**src/rtl/instruction_fetch_unit.sv**
```systemverilog
// Instruction fetch: holds the PC, issues single-outstanding reads to instruction
// memory and buffers {pc, instruction} pairs in a small FIFO feeding decode.
module instruction_fetch_unit #(
  parameter int                     WORDSIZE         = 64,
  parameter int                     INSTRUCTION_SIZE = 32,
  parameter logic [WORDSIZE-1:0]    RESET_PC         = '0,
  parameter int                     FIFO_DEPTH       = 4
) (
  input  logic                          clk,
  input  logic                          rst_n,
  input  logic                          redirect_valid,
  input  logic [WORDSIZE-1:0]           redirect_pc,
  output logic                          imem_req_valid,
  input  logic                          imem_req_ready,
  output logic [WORDSIZE-1:0]           imem_req_addr,
  input  logic                          imem_resp_valid,
  input  logic [INSTRUCTION_SIZE-1:0]   imem_resp_data,
  output logic                          inst_valid,
  input  logic                          inst_ready,
  output logic [INSTRUCTION_SIZE-1:0]   inst_data,
  output logic [WORDSIZE-1:0]           inst_pc,
  output logic [6:0]                    opcode,
  output logic [1:0]                    dbg_state_o,
  output logic [$clog2(FIFO_DEPTH):0]   dbg_count_o
);

  localparam int AW = $clog2(FIFO_DEPTH);
  localparam int CW = AW + 1;
  localparam logic [CW-1:0] DEPTH_C = CW'(FIFO_DEPTH);

  typedef enum logic [1:0] {
    S_IDLE = 2'd0,
    S_REQ  = 2'd1,
    S_WAIT = 2'd2,
    S_DROP = 2'd3
  } state_e;

  state_e                state_q, state_d;
  logic [WORDSIZE-1:0]   fetch_pc_q, fetch_pc_d;
  logic [CW-1:0]         count_q, count_d;
  logic [AW-1:0]         wr_ptr_q, wr_ptr_d;
  logic [AW-1:0]         rd_ptr_q, rd_ptr_d;
  logic [INSTRUCTION_SIZE-1:0] mem_data_q [FIFO_DEPTH];
  logic [WORDSIZE-1:0]         mem_pc_q   [FIFO_DEPTH];

  logic pop;
  logic push;

  // Handshakes: a transfer happens on a rising edge where valid and ready are both
  // high; valid, once raised, holds its payload until that edge (redirect excepted).
  // The response channel has no ready: each accepted request returns one pulse.
  assign inst_valid     = (count_q != '0);
  assign inst_data      = inst_valid ? mem_data_q[rd_ptr_q] : '0;
  assign inst_pc        = inst_valid ? mem_pc_q[rd_ptr_q] : '0;
  assign opcode         = inst_data[6:0];
  assign imem_req_valid = (state_q == S_REQ);
  assign imem_req_addr  = fetch_pc_q;
  assign dbg_state_o    = state_q;
  assign dbg_count_o    = count_q;

  always_comb begin
    pop        = inst_valid & inst_ready;
    push       = (state_q == S_WAIT) & imem_resp_valid & ~redirect_valid;
    count_d    = count_q + CW'(push) - CW'(pop);
    wr_ptr_d   = wr_ptr_q + AW'(push);
    rd_ptr_d   = rd_ptr_q + AW'(pop);
    fetch_pc_d = push ? fetch_pc_q + WORDSIZE'(4) : fetch_pc_q;
    state_d    = state_q;

    case (state_q)
      S_IDLE: if (count_q < DEPTH_C) state_d = S_REQ;
      S_REQ:  if (imem_req_ready) state_d = S_WAIT;
      S_WAIT: if (imem_resp_valid) state_d = (count_d < DEPTH_C) ? S_REQ : S_IDLE;
      S_DROP: if (imem_resp_valid) state_d = S_REQ;
      default: state_d = S_IDLE;
    endcase

    // A redirect flushes everything; an already-accepted request must still drain.
    if (redirect_valid) begin
      count_d    = '0;
      wr_ptr_d   = '0;
      rd_ptr_d   = '0;
      fetch_pc_d = redirect_pc & ~WORDSIZE'(3);
      case (state_q)
        S_IDLE:  state_d = S_REQ;
        S_REQ:   state_d = imem_req_ready ? S_DROP : S_REQ;
        S_WAIT:  state_d = imem_resp_valid ? S_REQ : S_DROP;
        S_DROP:  state_d = imem_resp_valid ? S_REQ : S_DROP;
        default: state_d = S_REQ;
      endcase
    end
  end

  always_ff @(posedge clk or negedge rst_n) begin
    if (!rst_n) begin
      state_q    <= S_IDLE;
      fetch_pc_q <= RESET_PC;
      count_q    <= '0;
      wr_ptr_q   <= '0;
      rd_ptr_q   <= '0;
    end else begin
      state_q    <= state_d;
      fetch_pc_q <= fetch_pc_d;
      count_q    <= count_d;
      wr_ptr_q   <= wr_ptr_d;
      rd_ptr_q   <= rd_ptr_d;
    end
  end

  // Storage is not reset; the outputs are masked by inst_valid instead.
  always_ff @(posedge clk) begin
    if (push) begin
      mem_data_q[wr_ptr_q] <= imem_resp_data;
      mem_pc_q[wr_ptr_q]   <= fetch_pc_q;
    end
  end

endmodule
```
**config.mk**
```make
export PLATFORM = asap7
export DESIGN_NAME = instruction_fetch_unit
export DESIGN_NICKNAME = d
export VERILOG_FILES = /design/src/rtl/instruction_fetch_unit.sv
export SDC_FILE = /design/constraint.sdc
export NUM_CORES = 1
export LEC_CHECK = 0
export BUFFER_PORTS_ARGS = -buffer_cell BUFx4_ASAP7_75t_R
export CELL_PAD_IN_SITES_DETAIL_PLACEMENT = 1
export CELL_PAD_IN_SITES_GLOBAL_PLACEMENT = 2
export CORE_UTILIZATION = 43
export CORNER = TC
export CTS_BUF_LIST = BUFx8_ASAP7_75t_R
export DETAILED_ROUTE_END_ITERATION = 7
export PLACE_DENSITY_LB_ADDON = 0.3
export SLEW_MARGIN = 20
export SYNTH_ARGS = -nofsm -noshare
export SYNTH_HDL_FRONTEND = slang
export SYNTH_SLANG_ARGS = --single-unit
```
**constraint.sdc**
```tcl
# times in ps, capacitances in fF
create_clock -name clk -period 1030 [get_ports clk]
set_input_delay 51.5 -clock clk [delete_from_list [all_inputs] [get_ports clk]]
set_output_delay 51.5 -clock clk [all_outputs]
set_load 2 [all_outputs]
```
Word level (Yosys, flattened, before mapping)
Memories as Yosys holds them, arrays and structs flattened.
Cells that the tools add are included.
- flip-flop bits (word level): 73
- latch bits: 0
- bits in writable memories: 384
- ROM bits: 0
- bits of input ports: 102
- output and inout port bits: 174
- memories kept: 2
- memory list (name ; words ; width ; rd ports ; clocked after Yosys merged registers in ; write ports ; RTL line ; RTL):
    mem_pc_q ; 4 ; 64 ; 1 ; 0 ; 1 ; 44 ; logic [WORDSIZE-1:0] mem_pc_q [FIFO_DEPTH];
    mem_data_q ; 4 ; 32 ; 1 ; 0 ; 1 ; 43 ; logic [INSTRUCTION_SIZE-1:0] mem_data_q [FIFO_DEPTH];
- add/subtract/negate cells: 5
- multiply operators: 0
- divide/modulo/power cells: 0
- order comparisons: 2
- equality and inequality tests: 7
- shift operators: 0
- muxes and demuxes: 19
- bitwise operators: 4
- reductions and logical operators: 5
- operators with widths (operator ; number):
    64-bit two-way mux ; 3
    64-bit by 3-bit adder with 64-bit output (second input constant) ; 1
    32-bit two-way mux ; 1
    2-bit two-way mux ; 9
    3-bit != test (second input constant) ; 3
    2-bit case mux with 4 select lines ; 1
    3-bit < comparator (second input constant) ; 2
    2-bit case mux with 3 select lines ; 1
    2-bit by 1-bit adder with 2-bit output ; 2
    2-bit equality test (second input constant) ; 2
    4-bit AND reduction ; 1
    3-bit by 1-bit adder with 3-bit output ; 1
    1-bit AND ; 3
    1-bit two-way mux ; 3
    3-bit two-way mux ; 1
    3-bit by 2-bit != test with 1-bit output (second input constant) ; 1
    3-bit nonzero test ; 1
    3-bit by 1-bit subtractor with 3-bit output ; 1
    2-bit by 1-bit equality test with 1-bit output (second input constant) ; 1
    2-bit logical NOT ; 1
    2-bit nonzero test ; 1
    2-bit OR reduction ; 1
    1-bit inverter ; 1

Logic depth before layout (Yosys ltp)
Gate-level depths: netlist (run 1).
- depth in word-level cells: 10
- depth in mapped cells: 13
- depth with buffers taken out: 11

Worst setup path before layout (run 1)
No wires, ideal clock.
- kind: reg2reg
- from: reg state_q[1] (netlist: dbg_state_o[1])
- to: reg state_q[0] (netlist: dbg_state_o[0])
- arrival time: 371.3 ps
- path slack: 634.4 ps
- stages on the path, launching flop included: 14
- buffers on the path: 2
- cells stage by stage: DFFASRHQNx1 -> BUFx3 -> INVx1 -> AND3x1 -> BUFx2 -> AND2x2 -> AND2x2 -> OAI21x1 -> FAx1 -> XNOR2x2 -> XNOR2x2 -> AOI211x1 -> AO21x1 -> NAND2x1
- cells in the longest elaborated chain, start to end: 10
- elaborated cells on any way between the ends: 20
- those cells by class: 2 x add/sub; 1 x order compare; 7 x eq/ne; 5 x mux; 2 x bitwise; 3 x reduce/logical
- ends and longest elaborated chain (what ; RTL line ; RTL):
    start: declaration ; 38 ; state_e state_q, state_d;
    start signal: assignment ; 102 ; state_q <= state_d;
    2-bit equality test ; 63, 70, 84 ;
    1-bit AND (2 in a row) ; 63 ; push = (state_q == S_WAIT) & imem_resp_valid & ~redirect_valid;
    3-bit by 1-bit adder with 3-bit output ; 64 ; count_d = count_q + CW'(push) - CW'(pop);
    3-bit by 1-bit subtractor with 3-bit output ; 64 ;
    3-bit < comparator ; 73 ; S_WAIT: if (imem_resp_valid) state_d = (count_d < DEPTH_C) ? S_REQ : S_IDLE;
    1-bit two-way mux ; 73 ;
    2-bit two-way mux ; 73 ;
    2-bit case mux with 4 select lines ; 70 ; case (state_q)
    2-bit two-way mux ; 79 ; if (redirect_valid) begin
Several ways; a longest one is shown, not always the timed one. The select of a mux whose other input is x is not followed.
A chain may end at the register's enable or synchronous reset.

Worst setup path in the final report (run 1)
- from: reg rd_ptr_q[1]
- to: out opcode[4]
- cells in the longest elaborated chain, start to end: 2
- ends and longest elaborated chain (what ; RTL line ; RTL):
    start: declaration ; 42 ; logic [AW-1:0] rd_ptr_q, rd_ptr_d;
    start signal: assignment ; 106 ; rd_ptr_q <= rd_ptr_d;
    memory read 4 x 32 bit ; - ;
    32-bit two-way mux ; 53 ; assign inst_data = inst_valid ? mem_data_q[rd_ptr_q] : '0;
    end: declaration ; 22 ; output logic [6:0] opcode,
Every way passes these cells.

==> results.tsv, run 1 <==
metric	value	unit
yosys-top-cells-count	448 x NAND2x1, 376 x DFFHQNx1, 349 x OA21x2, 261 x INVx1, 190 x OA211x2	
tightest_slew	297	ps
area_growth	14.7	%
finalHoldViolCount	0	
drive_gt1_frac	0.411	
synth_xor_area_frac	0.0240	
remaining_drc_errors	0	
root_buffer	BUFx8	
min_path_type	in -> async	
diodes	0	
synth_top_area_frac	0.347	
dieWidth	29.1	um
overflow	0	
clock-sinks	447	
synth.ff_latch_count	447	
fin_nets	2883	
start_util	0.433	
period_share	0.577	
netlist_area	316	um^2
ys_warn_count	1	
power.leakage	340	nW
vias	22500	
r2r-end	dbg_state_o[0]	
start_kind	flop	
path_max_fanout	100	
dp_hpwl	4.89	mm
clkLatencyLatePin	89	ps
fmax	1680	MHz
synth_comb_area_leader	compound AO/OA/AOI/OAI gates	
grt_pass1_vias	21800	
ff2ff_setup_slack	574	ps
drv_cap	0	
ys_types	33	
hold_buffers	66	
cp_data_arrival_time	543	ps
synthSimpleGateAreaFrac	0.217	
setup_violations	0	
path_cells	BUFx10 > BUFx24 > BUFx6f > OA211x2 > OA21x2 > BUFx4	
htree_levels	2	
coreArea	730	um^2
wl	7.73	mm
drt_iter0_drc	518	
ant_nets	0	
yosysMostFrequentCell	NAND2x1	
rr_startpoint	dbg_count_o[1]	
synthFlopType	DFFHQNx1	
power.total	1.98	mW
syn_avg_cell_area	0.128	um^2
pwr_density_cell	5450	nW/um^2
min_period	595	ps
ys_async_sr_fraction	0.159	
globalplace.congestion	0.547	
cpLargestDelayFamily	buffers and inverters	
first_pass_iters	4	
fin_setup_tns	0	ps
grtUsageTotal	0.107	
crit_buf_inv	4	
relSlewSlack	0.0707	
max_stage_delay	89	ps
post-synth-top-area-cell	DFFHQNx1	
boundaryPins	276	
slowest_stage	BUFx6f	
cp_data_required_time	979	ps
grt_pass1_wl	11.8	mm
drv_slew	0	
cts_buffers	56	
placementRows	100	
synth_compound_area_frac	0.243	
synthAdderAreaFrac	0.000645	
clockBufferDepth	3	
grt_start_max_net_pins	182	
port_buffers	269	
grt_setup_unrepaired	no	
vdd_drop_max	2860	uV
die_h	29.1	um
netlist_instances	2472	
ys_seq_area_frac	0.432	
path_class	reg -> out	
outcome	completed	
wl_per_cell	2.51	um
ctsResizeCount	0	
endpoint_kind	output pin	
cts_tree	done	
die_area	848	um^2
r2r_cells	12	
synth_area_leaders	DFFHQNx1 35%, NAND2x1 12%, OA21x2 11%	
cts_setup_buffers	0	
routed_via_density	7.34	
fin_worst_skew	6.55	ps
path_clk_slew	15	ps
[metrics by stage]
step	utilization	worst slack, ps	cell area, um^2	instances	hold WS, ps
after floorplan	-	634	320	2545	30.3
after global placement	0.468	577	342	2892	65.5
after detailed placement	0.468	573	342	2892	65.5
after CTS	0.493	480	360	3057	0.0464
after global routing	0.497	444	363	3072	0.111
final	0.497	435	363	3072	5.50
[sequential cells by signal, summed over array words and instances, names as in the netlist]
signal         cells
wr_ptr_q           2
imem_req_addr     62
dbg_state_o        2
dbg_count_o        3
mem_pc_q         248
rd_ptr_q           2
mem_data_q       128
[final cells by class]
class | instances | area [um^2]
tap | 251 | 7.32
clock inverter | 30 | 1.40
timing repair buffer | 372 | 37.5
clock buffer | 69 | 12.1
fill | 4922 | 367
sequential | 447 | 137
inverter | 262 | 11.5
tie | 75 | 3.28
multi-input combinational | 1566 | 153
[worst register-to-register path, stage by stage, from the launching register on]
cell and delay [ps]:
DFFASRHQNx1 62, INVx1 28, OR3x1 39, BUFx3 47
NAND2x1 56, AND2x2 32, OAI21x1 12, FAx1 27
XNOR2x2 42, XNOR2x2 32, AOI211x1 18, AO21x1 27
NAND2x1 11
[cell usage in the layout (no fill, tap or decap), types with 8 or more instances in the layout]
cell type / Yosys / layout
AND2x2: 112 / 112
AND3x1: 19 / 19
AO21x1: 188 / 188
BUFx2: 177 / 76
BUFx3: 10 / 14
BUFx4: 0 / 269
BUFx8: 0 / 69
DFFASRHQNx1: 71 / 71
DFFHQNx1: 376 / 376
INVx1: 261 / 283
INVx2: 1 / 8
NAND2x1: 448 / 448
NOR2x1: 72 / 72
OA211x2: 190 / 190
OA21x2: 349 / 349
OAI21x1: 10 / 10
OR2x2: 11 / 11
OR3x1: 48 / 48
OR4x1: 40 / 40
OR5x1: 19 / 19
TIEHIx1: 1 / 71
XNOR2x2: 43 / 43
[power breakdown]
part	internal, mW	switching (mW)	total (mW)
clock network	0.231	0.185	0.415
logic	0.528	0.355	0.883
registers	0.618	0.0617	0.680
[per-layer routing]
layer / global-route usage / wire, um
M4: 0.0286 / 611
M3: 0.217 / 3730
M5: 0.0232 / 248
M6: 0 / 0
M7: 0 / 0
M2: 0.251 / 3140
[worst max-delay path by stage]
stage | slack [ps] | from | to | depth (start not counted)
6_report | 435 | rd_ptr_q[1] | opcode[4] | 6
4_1_cts | 480 | rd_ptr_q[1] | inst_pc[28] | 6
2_1_floorplan | 634 | dbg_state_o[1] | dbg_state_o[0] | 13
3_5_place_dp | 573 | dbg_count_o[1] | dbg_state_o[0] | 12
5_1_grt | 444 | rd_ptr_q[1] | inst_data[4] | 6
3_3_place_gp | 577 | rd_ptr_q[1] | inst_data[1] | 6
[logic make-up (layout without fill, tap and decap cells)]
kind of cell / Yosys count / count (layout)
AO/OA/AOI/OAI: 747 / 747
flip-flops: 447 / 447
AND/OR/NAND/NOR: 771 / 771
adder cells (fa/ha/maj): 1 / 1
other: 2 / 75
buffers and inverters: 457 / 733
XOR/XNOR: 47 / 47
(Power assumes the default switching activity.)
==> run 2: changes to the inputs <==
- CORE_UTILIZATION: 43 -> 40
- clock period: 1030 -> 590 ps (I/O delays scaled with it)
==> results.tsv, run 2 (synthesis results as in run 1) <==
metric	value	unit
cts_tree	done	
largest_reg_flops	248	
grt_setup_unrepaired	no	
finalHoldViolCount	0	
drive_gt1_frac	0.443	
vdd_drop_max	4350	uV
port_buffers	269	
ff2ff_setup_slack	142	ps
dieWidth	30.1	um
final_cell_mix	448 x NAND2x1, 376 x DFFHQNx1, 349 x OA21x2, 280 x INVx1, 269 x BUFx4	
path_max_fanout	58	
endpoint_kind	output pin	
fin_setup_tns	0	ps
globalplace.congestion	0.547	
worstSetupStartpoint	rd_ptr_q[1]	
cts_setup_buffers	0	
die_h	30.1	um
cp_data_arrival_time	476	ps
pre_cts_ws	158	ps
vias	23200	
clkLatencyLatePin	90	ps
path_cells	BUFx6f > BUFx10 > BUFx24 > OA211x2 > OA21x2 > BUFx4	
rr_startpoint	dbg_state_o[1]	
path_clk_slew	15	ps
die_area	907	um^2
max_stage_delay	62	ps
placed_area	343	um^2
outcome	completed	
drv_slew	0	
r2r-end	mem_data_q[0][20]	
tightest_slew	236	ps
dp_hpwl	5.01	mm
top_register	mem_pc_q	
clockBufferDepth	3	
routed_via_density	7.17	
remaining_drc_errors	0	
root_buffer	BUFx8	
overflow	0	
setup_violations	0	
wl_per_cell	2.44	um
diodes	0	
placementRows	103	
grtUsageTotal	0.104	
min_period	505	ps
fin_worst_skew	7.66	ps
grt_start_max_net_pins	103	
htree_levels	2	
coreArea	781	um^2
drv_cap	0	
endpoint	inst_pc[35]	
wl	7.89	mm
setup_ws	84.5	ps
grt_pass1_wl	12.1	mm
start_kind	flop	
relSlewSlack	0.262	
clock-sinks	447	
ant_nets	0	
cts_buffers	55	
final_common_cell	NAND2x1	
fmax	1980	MHz
start_util	0.405	
drt_iter0_drc	400	
period_share	0.857	
path_class	reg -> out	
fin_nets	3043	
final_cell_area	374	um^2
area_growth	18.3	%
r2r_cells	8	
placed_cells	2906	
boundaryPins	276	
slowest_stage	OA211x2	
min_path_type	in -> reg	
grt_pass1_vias	22600	
first_pass_iters	4	
stdcell_count	3237	
cp_data_required_time	561	ps
pwr_density_cell	9280	nW/um^2
power.leakage	349	nW
[run 2: cell type report]
class | count | area (um^2)
fill | 5188 | 407
multi-input combinational | 1566 | 153
sequential | 447 | 137
timing repair buffer | 533 | 48.4
clock buffer | 69 | 12.1
inverter | 262 | 11.5
tap | 258 | 7.52
tie | 75 | 3.28
clock inverter | 27 | 1.33
[run 2: where the power goes]
part,switching [mW],internal (mW)
registers,0.107,1.08
clock network,0.326,0.403
logic,0.623,0.935
total,1.06,2.42
[run 2: critical path, delay by kind of cell (launching register included)]
family	cells	cell delay, ps
buffers and inverters	4	160
AO/OA/AOI/OAI	2	89
flip-flops	1	60
[run 2: stage by stage]
step           utilization  hold WS, ps  total power [mW]
6_report             0.479         7.05              3.47
5_1_grt              0.479       0.0679              3.60
4_1_cts              0.478       0.0359              3.50
3_5_place_dp         0.439         62.4              2.75
3_3_place_gp         0.439         61.9              2.74
2_1_floorplan            -         8.34              2.27
[run 2: how the worst min path moves through the flow]
stage | depth (start not counted) | from | slack, ps | to
floorplan | 0 | rst_n | 8 | dbg_count_o[0]
global placement | 2 | redirect_pc[39] | 62 | imem_req_addr[39]
detailed placement | 2 | redirect_pc[40] | 62 | imem_req_addr[40]
CTS | 4 | imem_resp_data[5] | 0.04 | mem_data_q[0][5]
global route | 4 | imem_resp_data[17] | 0.07 | mem_data_q[1][17]
finish | 4 | imem_resp_data[2] | 7 | mem_data_q[1][2]
[run 2: repair_timing]
item / 4_1_cts / 5_1_grt
endpoints found under the setup margin: 0 / 0
endpoints found under the hold margin: 265 / 8
hold buffers: 229 / 5
[run 2: metal layers]
| metal | vias to the layer above | GRT usage | wire length (um) |
|---|---|---|---|
| M1 | 9003 | - | - |
| M2 | 13000 | 0.245 | 3260 |
| M3 | 959 | 0.213 | 3810 |
| M4 | 235 | 0.0245 | 567 |
| M5 | 4 | 0.0227 | 261 |
| M6 | 0 | 0 | 0 |
| M7 | - | 0 | 0 |
==> run 3: changes to the inputs <==
- RECOVER_POWER: default -> 25
==> results.tsv, run 3 (synthesis results as in run 1) <==
metric	value	unit
drv_slew	180	
regArea	137	um^2
port_buffers	269	
cp_data_arrival_time	476	ps
grt_use_m3	0.213	
largest_reg_flops	248	
endpoint_kind	output pin	
path_clk_slew	15	ps
routed-wl-m3	3.81	mm
diodes	0	
htree_levels	2	
relSlewSlack	-0.540	
globalplace.congestion	0.547	
die_h	30.1	um
top_register	mem_pc_q	
routed_via_density	7.17	
coreArea	781	um^2
worstSetupStartpoint	rd_ptr_q[1]	
root_buffer	BUFx8	
first_pass_iters	4	
fin_setup_tns	0	ps
hold_slack	7.06	ps
min_period	505	ps
n_fill_cell	5193	
cts_buffers	55	
grt_pass1_vias	22600	
placementRows	103	
multi_input_area	153	um^2
period_share	0.856	
use_m2	0.245	
pwr_density_cell	9290	nW/um^2
wl_per_cell	2.44	um
power.leakage	347	nW
boundaryPins	276	
clock-sinks	447	
stdcell_count	3237	
power.total	3.47	mW
final_cell_mix	448 x NAND2x1, 376 x DFFHQNx1, 349 x OA21x2, 281 x INVx1, 269 x BUFx4	
grt_use_m4	0.0245	
cts_tree	done	
r2r_cells	5	
overflow	0	
ant_nets	0	
clkLatencyLatePin	90	ps
fin_worst_skew	7.66	ps
rr_startpoint	dbg_state_o[1]	
grt_setup_unrepaired	no	
placed_cells	2906	
r2r-end	mem_pc_q[3][41]	
setup_ws	84.8	ps
dieWidth	30.1	um
vias	23200	
area_growth	18.1	%
top_usage_layer	M2	
worstHoldStart	imem_resp_data[2]	
outcome	finished, violations left	
drt_iter0_drc	395	
slowest_stage	OA211x2	
vdd_drop_max	4350	uV
drt-m2-wl	3.26	mm
finalHoldViolCount	0	
wl	7.89	mm
start_kind	flop	
drv_cap	0	
die_area	907	um^2
dp_hpwl	5.01	mm
ff2ff_setup_slack	101	ps
path_class	reg -> out	
setup_violations	0	
cp_data_required_time	561	ps
drive_gt1_frac	0.443	
violations	slew limit	
final_common_cell	NAND2x1	
fin_nets	3043	
start_util	0.405	
grtUsageTotal	0.104	
route.m4.wl	560	um
max_stage_delay	62	ps
pre_cts_ws	158	ps
grt_pass1_wl	12.1	mm
grt_start_max_net_pins	103	
min_path_type	in -> reg	
fmax	1980	MHz
path_max_fanout	58	
path_cells	BUFx6f > BUFx10 > BUFx24 > OA211x2 > OA21x2 > BUFx4	
tightest_slew	493	ps
clockBufferDepth	3	
remaining_drc_errors	0	
endpoint	inst_pc[35]	
[run 3: changes by cell type in the layout (fill, tap and decap cells not counted)]
cell and change:
BUFx3 -1, BUFx8 -1, INVx2 -1, BUFx6f -2, BUFx2 +5, INVx1 +1
BUFx10 -1
[run 3: stage by stage]
step | util | cell area (um^2)
2_1_floorplan | - | 320
3_3_place_gp | 0.439 | 343
3_5_place_dp | 0.439 | 343
4_1_cts | 0.478 | 373
5_1_grt | 0.478 | 374
6_report | 0.478 | 374
[run 3: how the worst min path moves through the flow]
stage,cells past startpoint,to
final,4,mem_data_q[1][2]
after global routing,4,mem_data_q[1][17]
after CTS,4,mem_data_q[0][5]
after detailed placement,2,imem_req_addr[40]
after global placement,2,imem_req_addr[39]
after floorplan,0,dbg_count_o[0]
[run 3: per-layer routing]
layer,vias up,part of all wire
M4,234,0.071
M5,4,0.033
M6,0,0
M2,13000,0.41
M3,957,0.48
M1,9002,-
M7,-,0
[run 3: report_power, final]
group | total [mW] | switching [mW] | leakage, nW | internal, mW
combinational | 1.56 | 0.622 | 236 | 0.935
clock | 0.729 | 0.326 | 17.4 | 0.403
sequential | 1.18 | 0.107 | 93.7 | 1.08
[run 3: worst max-delay path: cells and delay by family (launching register included)]
family | cells | cell delay (ps)
AO/OA/AOI/OAI | 2 | 89
buffers and inverters | 4 | 160
flip-flops | 1 | 60
[run 3: what timing repair did]
item,CTS,global route
setup buffers,0,0
endpoints found under the hold margin,265,8
hold buffers,229,5
[run 3: layout make-up]
type	instances	area share
Tie cell	75	0.00878
Timing Repair Buffer	533	0.128
Clock buffer	69	0.0323
Clock inverter	27	0.00355
Multi-Input combinational cell	1566	0.410
Tap cell	258	0.0201
Sequential cell	447	0.365
Inverter	262	0.0308
